<file path="config.mk">
export PLATFORM = asap7
export DESIGN_NAME = mult_seq_ctrl
export DESIGN_NICKNAME = d
export VERILOG_FILES = /design/src/rtl/mult_seq_ctrl.sv
export SDC_FILE = /design/constraint.sdc
export NUM_CORES = 1
export LEC_CHECK = 0
export ABC_CLOCK_PERIOD_IN_PS = 203
export BUFFER_PORTS_ARGS = -buffer_cell BUFx2_ASAP7_75t_R
export CORE_ASPECT_RATIO = 2
export CORE_MARGIN = 1
export CORE_UTILIZATION = 30
export CORNER = TC
export CTS_CLUSTER_SIZE = 16
export DETAILED_ROUTE_END_ITERATION = 16
export PLACE_DENSITY = 0.64
export SLEW_MARGIN = 30
export SYNTH_ARGS = -nofsm -noshare
export SYNTH_HDL_FRONTEND = slang
export SYNTH_SLANG_ARGS = --single-unit
</file>
<file path="constraint.sdc">
# times in ps, capacitances in fF
create_clock -name clk -period 203 [get_ports clk]
set_clock_uncertainty 10 [all_clocks]
set_input_delay 20.3 -clock clk [delete_from_list [all_inputs] [get_ports clk]]
set_output_delay 20.3 -clock clk [all_outputs]
set_load 5 [all_outputs]
</file>
<file path="src/rtl/mult_seq_ctrl.sv">
// mult_seq_ctrl
//   Multi-cycle control stage for a combinational WxW array multiplier.
//   A start request seen in IDLE latches the operands onto mult_a/mult_b.
//   The multiplier is then given LAT settle cycles. After that, the 2W-bit
//   product is captured into the HI/LO result registers and done pulses for
//   one cycle.
//
//   Optional feature macro: MULT_SIGNED_EN
//     defined   : is_signed selects two's-complement operands. The multiplier
//                 receives operand magnitudes, and the captured product is
//                 negated when the operand signs differ.
//     undefined : every operation is unsigned; is_signed is accepted but ignored.
//
//   Parameters
//     W    operand width (product is 2W)
//     LAT  settle cycles for the multiplier, 1..15
//
//   Ports
//     clk        rising-edge clock
//     rst_n      asynchronous active-low reset
//     start      operation request, sampled only in IDLE
//     is_signed  signed operands (MULT_SIGNED_EN builds only)
//     op_a/op_b  multiplicand / multiplier
//     busy       operation in flight (registered)
//     done       one-cycle pulse when hi/lo have just been updated (registered)
//     hi/lo      upper / lower product halves (registered, held until next capture)
//     mult_a/b   registered operands driven to the array multiplier
//     mult_y     unsigned 2W-bit product returned by the array multiplier
module mult_seq_ctrl #(
  parameter int W   = 32,
  parameter int LAT = 2
) (
  input  logic           clk,
  input  logic           rst_n,
  input  logic           start,
  input  logic           is_signed,
  input  logic [W-1:0]   op_a,
  input  logic [W-1:0]   op_b,
  output logic           busy,
  output logic           done,
  output logic [W-1:0]   hi,
  output logic [W-1:0]   lo,
  output logic [W-1:0]   mult_a,
  output logic [W-1:0]   mult_b,
  input  logic [2*W-1:0] mult_y
);

  localparam logic [3:0] CNT_LOAD = 4'(LAT - 1);

  if (LAT < 1 || LAT > 15) begin : g_lat_check
    $error("mult_seq_ctrl: LAT must be in 1..15");
  end

  typedef enum logic [1:0] {
    S_IDLE    = 2'd0,
    S_WAIT    = 2'd1,
    S_CAPTURE = 2'd2
  } state_t;

  state_t         r_state;
  state_t         w_next;
  logic [3:0]     r_cnt;
  logic           r_busy;
  logic           r_done;
  logic [W-1:0]   r_hi;
  logic [W-1:0]   r_lo;
  logic [W-1:0]   r_mult_a;
  logic [W-1:0]   r_mult_b;
  logic           w_accept;
  logic [W-1:0]   w_opnd_a;
  logic [W-1:0]   w_opnd_b;
  logic [2*W-1:0] w_result;

  assign w_accept = (r_state == S_IDLE) && start;

`ifdef MULT_SIGNED_EN
  logic r_neg;
  logic w_neg;

  // Magnitudes are taken in W bits; the most negative value maps onto
  // itself, which read as unsigned is exactly its magnitude.
  assign w_opnd_a = (is_signed && op_a[W-1]) ? (~op_a + W'(1)) : op_a;
  assign w_opnd_b = (is_signed && op_b[W-1]) ? (~op_b + W'(1)) : op_b;
  assign w_neg    = is_signed && (op_a[W-1] ^ op_b[W-1]);
  assign w_result = r_neg ? (~mult_y + (2*W)'(1)) : mult_y;

  always_ff @(posedge clk or negedge rst_n) begin
    if (!rst_n) begin
      r_neg <= 1'b0;
    end else if (w_accept) begin
      r_neg <= w_neg;
    end
  end
`else
  // is_signed stays on the port list so both builds share one interface.
  logic w_unused_sign;
  assign w_unused_sign = is_signed;
  assign w_opnd_a      = op_a;
  assign w_opnd_b      = op_b;
  assign w_result      = mult_y;
`endif

  // State register
  always_ff @(posedge clk or negedge rst_n) begin
    if (!rst_n) begin
      r_state <= S_IDLE;
    end else begin
      r_state <= w_next;
    end
  end

  // Next-state logic
  always_comb begin
    w_next = r_state;
    case (r_state)
      S_IDLE:    if (start) w_next = S_WAIT;
      S_WAIT:    if (r_cnt == 4'd0) w_next = S_CAPTURE;
      S_CAPTURE: w_next = S_IDLE;
      default:   w_next = S_IDLE;
    endcase
  end

  // Settle counter: loaded with LAT-1 so WAIT lasts exactly LAT cycles.
  always_ff @(posedge clk or negedge rst_n) begin
    if (!rst_n) begin
      r_cnt <= 4'd0;
    end else if (w_accept) begin
      r_cnt <= CNT_LOAD;
    end else if (r_state == S_WAIT && r_cnt != 4'd0) begin
      r_cnt <= r_cnt - 4'd1;
    end
  end

  // busy is registered from the next state so it appears with WAIT and
  // drops with the return to IDLE; done follows CAPTURE by one cycle.
  always_ff @(posedge clk or negedge rst_n) begin
    if (!rst_n) begin
      r_busy <= 1'b0;
      r_done <= 1'b0;
    end else begin
      r_busy <= (w_next != S_IDLE);
      r_done <= (r_state == S_CAPTURE);
    end
  end

  // Operand and result registers. Operands change only on an accepted
  // start, which keeps the multicycle path into CAPTURE stable.
  always_ff @(posedge clk or negedge rst_n) begin
    if (!rst_n) begin
      r_mult_a <= '0;
      r_mult_b <= '0;
      r_hi     <= '0;
      r_lo     <= '0;
    end else begin
      if (w_accept) begin
        r_mult_a <= w_opnd_a;
        r_mult_b <= w_opnd_b;
      end
      if (r_state == S_CAPTURE) begin
        {r_hi, r_lo} <= w_result;
      end
    end
  end

  assign busy   = r_busy;
  assign done   = r_done;
  assign hi     = r_hi;
  assign lo     = r_lo;
  assign mult_a = r_mult_a;
  assign mult_b = r_mult_b;

endmodule

</file>
==> out/summary.json, run 1 <==
{
  "layout.nets": {"value": 1569},
  "critical_path.endpoint_type": {"value": "flop"},
  "gpl.final_weighted_congestion": {"value": 0.573},
  "grt_start_max_net_pins": {"value": 44},
  "drt_wl_total": {"value": 2820, "unit": "um"},
  "data_arrival_time_of_the_worst_path": {"value": 288, "unit": "ps"},
  "core.rowCount": {"value": 87},
  "dp.cells": {"value": 1140},
  "cts_tree": {"value": "done"},
  "cpPeakStageDelay": {"value": 70, "unit": "ps"},
  "detailed_place_hpwl": {"value": 1670, "unit": "um"},
  "cts_max_level": {"value": 4},
  "timing.hold.worst.class": {"value": "input port to flop"},
  "routed-via-count": {"value": 8794},
  "worstPathRequired": {"value": 250, "unit": "ps"},
  "path_cells": {"value": "AND3x2, BUFx24, AND2x2, AO21x1"},
  "initial_utilization": {"value": 0.305},
  "critical_path.max_fanout": {"value": 43},
  "setup_ws_final": {"value": -37.6, "unit": "ps"},
  "clk-insertion-delay-late": {"value": 79, "unit": "ps"},
  "sequential_cell_area_fraction_in_the_yosys_report": {"value": 0.606},
  "die-area": {"value": 359, "unit": "um2"},
  "rsz0062_at_grt": {"value": "yes"},
  "cts_buffers": {"value": 17},
  "ioPinCount": {"value": 262},
  "routedWlPerCell": {"value": 1.74, "unit": "um"},
  "utilization": {"value": 0.573},
  "grt_first_pass_wirelength": {"value": 3790, "unit": "um"},
  "drt-initial-drc-count": {"value": 190},
  "violations": {"value": "negative setup slack"},
  "cap_viol_max_count": {"value": 0},
  "p_total": {"value": 5.20, "unit": "mW"},
  "report.final.hold_viol_count": {"value": 0},
  "worst_slew_margin_rel": {"value": 0.664},
  "first_pass_iters": {"value": 4},
  "distinct_cell_type_count_after_synthesis": {"value": 21},
  "remaining_antenna_violation_count": {"value": 0},
  "worst_setup_path_start_kind": {"value": "flop"},
  "overflow": {"value": 0},
  "max-clock-path-buffers": {"value": 2},
  "core_region_area": {"value": 279, "unit": "um2"},
  "number_of_synthesized_register_bits": {"value": 136},
  "yosys_warnings": {"value": 1},
  "period_minus_slack": {"value": 241, "unit": "ps"},
  "max_freq": {"value": 4.16, "unit": "GHz"},
  "vias_in_the_first_global_route": {"value": 7601},
  "cts_num_sinks": {"value": 136},
  "detail_route.drc_violations": {"value": 0},
  "portion_of_the_clock_cycle_consumed_by_the_worst_path_in_the_final_layout": {"value": 1.19},
  "die-width": {"value": 13.9, "unit": "um"},
  "crit_slowest_cell": {"value": "DFFASRHQNx1"},
  "syn2layout_area_growth": {"value": 87.9, "unit": "%"},
  "insertedDiodeCount": {"value": 0},
  "timing.final.setup_violations": {"value": 259},
  "synth_flop_cell": {"value": "DFFASRHQNx1"},
  "final_cells": {"value": 1624},
  "io_buffer_count": {"value": 260},
  "via_per_inst": {"value": 5.42},
  "timing_max_transition_violations_final": {"value": 0},
  "vdd_drop_max": {"value": 8.65, "unit": "mV"},
  "grtUsageTotal": {"value": 0.0837},
  "outcome": {"value": "finished, violations left"},
  "cts.root.buffer_cell": {"value": "BUFx8"},
  "class_of_the_most_critical_setup_path": {"value": "flop to flop"},
  "power.density": {"value": 32500, "unit": "nW/um2"},
  "chipHeight": {"value": 25.8, "unit": "um"},
  "worstMarginPinSlew": {"value": 108, "unit": "ps"},
  "final_layout_size_suffix_gt1_frac": {"value": 0.586},
  "synthesis.area": {"value": 85.1, "unit": "um2"},
  "synth_async_sr_flop_share": {"value": 1.00},
  "postSynthAreaPerCell": {"value": 0.145, "unit": "um2"},
  "cts.clk_slew.worst_paths": {"value": 12, "unit": "ps"},
  "static-leakage-power": {"value": 131, "unit": "nW"},
  "syn_inst": {"value": 585}
}
## area by class of cell
type                            count  area (um2)
Clock buffer                       21        5.86
Clock inverter                     11        1.28
Fill cell                        1141         119
Inverter                          138        6.18
Multi-Input combinational cell    274        25.0
Sequential cell                   136        51.6
Tap cell                          174        5.07
Tie cell                          136        5.95
Timing Repair Buffer              734        58.9
## flip-flops by register name, summed over array words and instances, names as in the netlist
| name | cells |
|---|---|
| r_cnt | 4 |
| busy | 1 |
| done | 1 |
| hi | 32 |
| mult_b | 32 |
| r_state | 2 |
| mult_a | 32 |
| lo | 32 |
## cell usage after synthesis, types with 2 or more instances
library cell / instances / area [um2]
BUFx2: 17 / 1.24
OR3x1: 4 / 0.350
DFFASRHQNx1: 136 / 51.6
BUFx4f: 4 / 0.467
AND2x2: 65 / 5.69
BUFx3: 13 / 1.14
AO21x2: 3 / 0.306
OA21x2: 4 / 0.408
BUFx6f: 2 / 0.292
AND3x1: 66 / 5.77
AO21x1: 125 / 10.9
NAND2x1: 2 / 0.175
INVx1: 136 / 5.95
## power breakdown
| group | switching, mW | internal, mW | leakage [nW] |
|---|---|---|---|
| combinational | 1.50 | 1.30 | 98.0 |
| sequential | 0.114 | 1.26 | 22.7 |
| clock | 0.392 | 0.636 | 10.5 |
| total | 2.00 | 3.19 | 131 |
## cell usage in the layout (no fill, tap or decap), types with 4 or more instances in the layout
cell type	n
AND2x2	53
AND2x4	12
AND3x1	65
AO21x1	125
BUFx10	6
BUFx12f	4
BUFx16f	16
BUFx2	518
BUFx3	195
BUFx6f	12
DFFASRHQNx1	136
INVx1	131
INVx2	5
INVx5	4
OA21x2	4
TIEHIx1	136
## kinds of logic after synthesis
family / Yosys count / synth area share
compound gates: 135 / 0.141
buf+inv: 174 / 0.108
flops: 136 / 0.606
other cells: 1 / 0.000514
simple gates: 139 / 0.144
## final timing paths
path | startpoint | end | slack, ps | depth (start not counted)
setup / recovery | r_state[1] | mult_b[8] | -38 | 4
hold / removal | op_b[1] | mult_b[1] | 5 | 5
setup reg to reg | r_state[1] | mult_b[8] | -38 | 4
hold reg to reg | mult_a[5] | mult_a[5] | 60 | 2
max in group asynchronous | rst_n | mult_b[9] | 81 | 6
min in group asynchronous | rst_n | busy | 7 | 5
## repair_timing
| item | CTS | global route |
|---|---|---|
| gates resized for setup | 34 | 126 |
| setup endpoints to repair | 263 | 264 |
| endpoints found under the hold margin | 263 | 127 |
| gates cloned | 1 | 1 |
| hold buffers | 237 | 150 |
| setup buffers | 5 | 59 |
| pin swaps | 14 | 21 |
## through the flow
step                      hold slack [ps]  setup slack [ps]  area, um2  TNS (ps)
final                                5.02             -37.6        160     -3761
after global routing                 3.55             -39.5        160     -5560
after CTS                           -33.0             -29.3        142     -4519
after detailed placement             25.9             -33.0        116     -2873
after global placement               26.2             -31.6        116     -2595
after floorplan                     -10.9             -14.8       92.9     -1491
## layer usage
layer,part of all wire,vias up,GRT usage,routed length [um]
M1,-,3367,-,-
M4,0.098,180,0.0317,277
M5,0.058,0,0.0426,163
M3,0.54,655,0.182,1520
M7,0,-,0,0
M2,0.30,4592,0.152,856
M6,0,0,0,0
## critical path, delay by kind of cell (launching register included)
family	cells	cell delay (ps)
simple gates	2	74
flops	1	70
compound gates	1	16
buf+inv	1	32
Power figures use the tool's default switching activity.
==> run 2, diff against run 1 <==
==> constraint.sdc (replaced) <==
# times in ps, capacitances in fF
create_clock -name clk -period 203 [get_ports clk]
set_clock_uncertainty 10 [all_clocks]
set_input_delay 40.6 -clock clk [delete_from_list [all_inputs] [get_ports clk]]
set_output_delay 40.6 -clock clk [all_outputs]
set_load 5 [all_outputs]
==> out/summary.json, run 2 (synthesis results as in run 1) <==
{
  "outcome": {"value": "finished, violations left"},
  "violations": {"value": "negative setup slack"},
  "static-leakage-power": {"value": 122, "unit": "nW"},
  "die-width": {"value": 13.9, "unit": "um"},
  "core_region_area": {"value": 279, "unit": "um2"},
  "total_switching_power": {"value": 1.95, "unit": "mW"},
  "die-area": {"value": 359, "unit": "um2"},
  "detailroute.wirelength.m3": {"value": 1320, "unit": "um"},
  "max_freq": {"value": 4.32, "unit": "GHz"},
  "report.final.hold_viol_count": {"value": 0},
  "cap_viol_max_count": {"value": 0},
  "drt_wl_total": {"value": 2540, "unit": "um"},
  "worst_r2r_endpoint": {"value": "mult_b[8]"},
  "vdd_drop_max": {"value": 9.09, "unit": "mV"},
  "class_of_the_most_critical_setup_path": {"value": "flop to output port"},
  "m4_length": {"value": 254, "unit": "um"},
  "total_internal_power": {"value": 3.29, "unit": "mW"},
  "commonest_non_fill_non_tap_cell_in_the_layout": {"value": "BUFx2"},
  "grt_first_pass_wirelength": {"value": 3750, "unit": "um"},
  "timing_max_transition_violations_final": {"value": 0},
  "cts_max_level": {"value": 4},
  "max-clock-path-buffers": {"value": 2},
  "critical_path.endpoint_type": {"value": "output port"},
  "detailed_place_hpwl": {"value": 1650, "unit": "um"},
  "io_buffer_count": {"value": 260},
  "beginning_of_the_worst_register_to_register_path": {"value": "r_state[0]"},
  "preCtsSetupSlack": {"value": -31.9, "unit": "ps"},
  "first_pass_iters": {"value": 4},
  "via_per_inst": {"value": 5.46},
  "r2r_cells": {"value": 6},
  "syn2layout_area_growth": {"value": 72.1, "unit": "%"},
  "insertedDiodeCount": {"value": 0},
  "cts_tree": {"value": "done"},
  "chipHeight": {"value": 25.8, "unit": "um"},
  "regToRegSetupSlack": {"value": -26, "unit": "ps"},
  "worst_slew_margin_rel": {"value": 0.785},
  "whs_path_depth": {"value": 4},
  "sw_share": {"value": 0.372},
  "routed-via-count": {"value": 7781},
  "remaining_antenna_violation_count": {"value": 0},
  "worst_setup_path_start_kind": {"value": "flop"},
  "drt-m2-wl": {"value": 803, "unit": "um"},
  "power_frac_clock": {"value": 0.198},
  "cts.clk_slew.worst_paths": {"value": 12, "unit": "ps"},
  "worstMarginPinSlew": {"value": 68.7, "unit": "ps"},
  "cts_num_sinks": {"value": 136},
  "setup_ws_final": {"value": -28.4, "unit": "ps"},
  "drt-initial-drc-count": {"value": 150},
  "final_cell_mix": {"value": "293 x BUFx2, 216 x BUFx3, 136 x DFFASRHQNx1, 136 x TIEHIx1, 134 x INVx1"},
  "core.rowCount": {"value": 87},
  "cts.root.buffer_cell": {"value": "BUFx8"},
  "cts_buffers": {"value": 17},
  "clk-insertion-delay-late": {"value": 77, "unit": "ps"},
  "data_arrival_time_of_the_worst_path": {"value": 181, "unit": "ps"},
  "initial_utilization": {"value": 0.305},
  "p_total": {"value": 5.23, "unit": "mW"},
  "period_minus_slack": {"value": 231, "unit": "ps"},
  "critical_path.max_fanout": {"value": 2},
  "gpl.final_weighted_congestion": {"value": 0.556},
  "routedWlPerCell": {"value": 1.78, "unit": "um"},
  "detail_route.drc_violations": {"value": 0},
  "ioPinCount": {"value": 262},
  "overflow": {"value": 0},
  "start_point_of_the_worst_hold_path": {"value": "mult_y[23]"},
  "grtUsageTotal": {"value": 0.0834},
  "combinational_share_of_power": {"value": 0.540},
  "rsz0062_at_grt": {"value": "yes"},
  "whs_endpoint": {"value": "lo[23]"},
  "timing.final.setup_violations": {"value": 263},
  "grt_start_max_net_pins": {"value": 44},
  "final_layout_size_suffix_gt1_frac": {"value": 0.518},
  "vias_in_the_first_global_route": {"value": 7417},
  "portion_of_the_clock_cycle_consumed_by_the_worst_path_in_the_final_layout": {"value": 1.14},
  "p_seq_frac": {"value": 0.262},
  "worstPathRequired": {"value": 152, "unit": "ps"},
  "timing.hold.worst.class": {"value": "input port to flop"},
  "layout.nets": {"value": 1369},
  "power.density": {"value": 35800, "unit": "nW/um2"}
}
## run 2: cell types whose count changed in the layout (fill, tap and decap cells not counted), moves of 3 or more
| cell | previous run | this run |
|---|---|---|
| BUFx12f | 4 | 10 |
| INVx2 | 5 | 2 |
| INVx5 | 4 | 0 |
| BUFx3 | 195 | 216 |
| BUFx2 | 518 | 293 |
| INVx1 | 131 | 134 |
## run 2: final cells by class
cell class	instances	area [um2]
Clock buffer	27	6.63
Clock inverter	5	0.394
Fill cell	1263	133
Inverter	138	6.14
Multi-Input combinational cell	274	25.0
Sequential cell	136	51.6
Tap cell	174	5.07
Tie cell	136	5.95
Timing Repair Buffer	534	45.7
## run 2: power groups by stage
stage               Combinational, mW  Clock [mW]  Sequential [mW]
detailed placement               2.19           0             1.38
CTS                              2.63        1.05             1.37
global placement                 2.18           0             1.38
global route                     2.93        1.08             1.39
floorplan                        1.65           0             1.37
finish                           2.83        1.04             1.37
## run 2: metrics by stage
step	hold slack, ps	instance area (um2)	instances	utilization	setup TNS [ps]
2_1_floorplan	9.44	92.9	720	-	-1491
3_3_place_gp	42.6	116	1142	0.415	-2479
3_5_place_dp	42.2	116	1142	0.415	-2696
4_1_cts	0.0347	141	1365	0.504	-5833
5_1_grt	0.242	146	1424	0.525	-7410
6_report	1.85	146	1424	0.525	-5494
## run 2: per-layer routing
| metal | part of all wire | track usage | vias to the layer above |
|---|---|---|---|
| M3 | 0.52 | 0.177 | 588 |
| M5 | 0.064 | 0.0423 | 2 |
| M7 | 0 | 0 | - |
| M6 | 0 | 0 | 0 |
| M1 | - | - | 2967 |
| M2 | 0.32 | 0.154 | 4062 |
| M4 | 0.10 | 0.0350 | 162 |
## run 2: worst max path at each step
stage | from | to | slack [ps] | cells past startpoint
global placement | r_state[1] | r_cnt[2] | -32 | 5
detailed placement | r_state[1] | r_cnt[2] | -32 | 5
CTS | lo[19] | lo[19] | -29 | 2
global route | mult_b[28] | mult_b[28] | -36 | 2
finish | lo[26] | lo[26] | -28 | 2
floorplan | r_state[0] | r_cnt[2] | -15 | 6
## run 2: timing repair
action,in CTS,in global routing
cloned,3,3
endpoints found under the setup margin,262,264
pin swaps,2,8
resized for setup,161,15
setup buffers,44,42
hold endpoints to repair,161,15
hold buffers,144,15
## run 2: critical path, stage by stage (launching register included)
cell and delay, ps:
DFFASRHQNx1 57, INVx1 16, BUFx3 26
==> run 3, diff against run 2 <==
--- a/config.mk
+++ b/config.mk
@@ -9,11 +9,12 @@
 export BUFFER_PORTS_ARGS = -buffer_cell BUFx2_ASAP7_75t_R
 export CORE_ASPECT_RATIO = 2
 export CORE_MARGIN = 1
-export CORE_UTILIZATION = 30
+export CORE_UTILIZATION = 35
 export CORNER = TC
+export CTS_BUF_LIST = BUFx16f_ASAP7_75t_R
 export CTS_CLUSTER_SIZE = 16
 export DETAILED_ROUTE_END_ITERATION = 16
-export PLACE_DENSITY = 0.64
+export PLACE_DENSITY = 0.71
 export SLEW_MARGIN = 30
 export SYNTH_ARGS = -nofsm -noshare
 export SYNTH_HDL_FRONTEND = slang
==> out/summary.json, run 3 (synthesis results as in run 1) <==
{
  "cts_tree": {"value": "done"},
  "period_minus_slack": {"value": 232, "unit": "ps"},
  "timing.hold.worst.class": {"value": "input port to flop"},
  "total_internal_power": {"value": 3.14, "unit": "mW"},
  "rsz0062_at_grt": {"value": "yes"},
  "data_arrival_time_of_the_worst_path": {"value": 259, "unit": "ps"},
  "ioPinCount": {"value": 262},
  "worstMarginPinSlew": {"value": 98.1, "unit": "ps"},
  "routedWlPerCell": {"value": 1.87, "unit": "um"},
  "m4_length": {"value": 225, "unit": "um"},
  "final_cells": {"value": 1256},
  "r2r_cells": {"value": 7},
  "insertedDiodeCount": {"value": 0},
  "setup-tns-final": {"value": -2928, "unit": "ps"},
  "violations": {"value": "negative setup slack"},
  "clk-insertion-delay-late": {"value": 58, "unit": "ps"},
  "total_switching_power": {"value": 1.93, "unit": "mW"},
  "route.top_layer_used": {"value": "M5"},
  "static-leakage-power": {"value": 112, "unit": "nW"},
  "cap_viol_max_count": {"value": 0},
  "utilization": {"value": 0.561},
  "beginning_of_the_worst_register_to_register_path": {"value": "r_state[0]"},
  "grt_start_max_net_pins": {"value": 43},
  "vdd_drop_max": {"value": 18.7, "unit": "mV"},
  "p_seq_frac": {"value": 0.270},
  "detailroute.wirelength.m3": {"value": 1190, "unit": "um"},
  "outcome": {"value": "finished, violations left"},
  "die-area": {"value": 313, "unit": "um2"},
  "final_cell_mix": {"value": "209 x BUFx3, 137 x INVx1, 136 x DFFASRHQNx1, 136 x TIEHIx1, 132 x BUFx2"},
  "cts.root.buffer_cell": {"value": "BUFx16f"},
  "power_frac_clock": {"value": 0.190},
  "timing_max_transition_violations_final": {"value": 0},
  "chipHeight": {"value": 24.0, "unit": "um"},
  "worst_r2r_endpoint": {"value": "r_cnt[1]"},
  "max-clock-path-buffers": {"value": 2},
  "grt_first_pass_wirelength": {"value": 3470, "unit": "um"},
  "initial_utilization": {"value": 0.355},
  "class_of_the_most_critical_setup_path": {"value": "flop to flop"},
  "p_total": {"value": 5.07, "unit": "mW"},
  "io_buffer_count": {"value": 260},
  "combinational_share_of_power": {"value": 0.540},
  "max_freq": {"value": 4.31, "unit": "GHz"},
  "fillCellCount": {"value": 1201},
  "cts_buffers": {"value": 17},
  "critical_path.endpoint_type": {"value": "flop"},
  "worst_setup_path_endpoint": {"value": "r_cnt[1]"},
  "core_region_area": {"value": 240, "unit": "um2"},
  "syn2layout_area_growth": {"value": 58.2, "unit": "%"},
  "timing.final.setup_violations": {"value": 246},
  "dp.cells": {"value": 1140},
  "regToRegSetupSlack": {"value": -29, "unit": "ps"},
  "commonest_non_fill_non_tap_cell_in_the_layout": {"value": "BUFx3"},
  "detail_route.drc_violations": {"value": 0},
  "worstPathRequired": {"value": 230, "unit": "ps"},
  "core.rowCount": {"value": 81},
  "final_layout_size_suffix_gt1_frac": {"value": 0.446},
  "via_per_inst": {"value": 5.59},
  "overflow": {"value": 0},
  "crit_path_start": {"value": "r_state[0]"},
  "gpl.final_weighted_congestion": {"value": 0.551},
  "report.final.hold_viol_count": {"value": 0},
  "sw_share": {"value": 0.381},
  "drt-m2-wl": {"value": 687, "unit": "um"},
  "cts.clk_slew.worst_paths": {"value": 12, "unit": "ps"},
  "portion_of_the_clock_cycle_consumed_by_the_worst_path_in_the_final_layout": {"value": 1.14},
  "vias_in_the_first_global_route": {"value": 6694},
  "first_pass_iters": {"value": 4},
  "setup_ws_final": {"value": -29.0, "unit": "ps"},
  "grtUsageTotal": {"value": 0.0900},
  "cts_max_level": {"value": 4},
  "worst_setup_path_start_kind": {"value": "flop"},
  "routed-via-count": {"value": 7022},
  "cts_num_sinks": {"value": 136},
  "critical_path.max_fanout": {"value": 6},
  "remaining_antenna_violation_count": {"value": 0},
  "die-width": {"value": 13.0, "unit": "um"},
  "layout.nets": {"value": 1213},
  "worst_slew_margin_rel": {"value": 0.693},
  "power.density": {"value": 37700, "unit": "nW/um2"},
  "drt_wl_total": {"value": 2340, "unit": "um"},
  "drt-initial-drc-count": {"value": 80},
  "detailed_place_hpwl": {"value": 1650, "unit": "um"}
}
run 3: changes by cell type in the layout (fill, tap and decap cells not counted), sizes merged:
cell  change
BUF     -166
INV      +10
run 3: timing repair:
action | CTS | global route
endpoints found under the setup margin | 262 | 264
setup buffers | 40 | 32
hold buffers | 3 | 0
endpoints found under the hold margin | 23 | 0
cloned | 11 | 3
gates resized for setup | 183 | 22
pin swaps | 39 | 37
run 3: power groups by stage:
stage               sequential [mW]  clock, mW  combinational (mW)
floorplan                      1.37          0                1.65
global placement               1.38          0                2.19
detailed placement             1.38          0                2.20
CTS                            1.37      0.976                2.61
global route                   1.39       1.00                2.84
finish                         1.37      0.966                2.74
run 3: final cells by class:
cell class | count | area, um2 | share of cell area
Sequential cell | 136 | 51.6 | 0.383
Timing Repair Buffer | 378 | 34.5 | 0.256
Multi-Input combinational cell | 274 | 25.2 | 0.187
Inverter | 138 | 6.12 | 0.0455
Tie cell | 136 | 5.95 | 0.0442
Clock buffer | 17 | 5.45 | 0.0405
Tap cell | 162 | 4.72 | 0.0351
Clock inverter | 15 | 1.11 | 0.00823
run 3: per-stage QoR:
step	setup WS (ps)	instance area (um2)	hold WS (ps)
after detailed placement	-30.3	116	48.9
final	-29.0	135	2.03
after CTS	-32.2	131	1.36
after floorplan	-14.8	92.9	9.44
after global routing	-37.3	135	0.492
after global placement	-28.0	116	47.5
run 3: worst min-delay path by stage:
stage | from | to | slack (ps) | cells after the start
floorplan | rst_n | busy | 9 | 0
global route | mult_y[44] | hi[12] | 0.5 | 3
global placement | rst_n | mult_a[13] | 47 | 1
CTS | mult_y[18] | lo[18] | 1 | 3
finish | mult_y[40] | hi[8] | 2 | 3
detailed placement | rst_n | mult_a[21] | 49 | 1
run 3: layer usage:
metal | track usage | vias up
M1 | - | 2655
M2 | 0.160 | 3721
M3 | 0.186 | 468
M4 | 0.0353 | 178
M5 | 0.0620 | 0
M6 | 0 | 0
M7 | 0 | -
run 3: critical path, cell delays in order, from the launching register on:
cell         delay (ps)
DFFASRHQNx1          64
BUFx3                28
INVx3                 8
OR3x2                20
BUFx3                20
BUFx6f               18
AND3x1               24
AO21x1               18
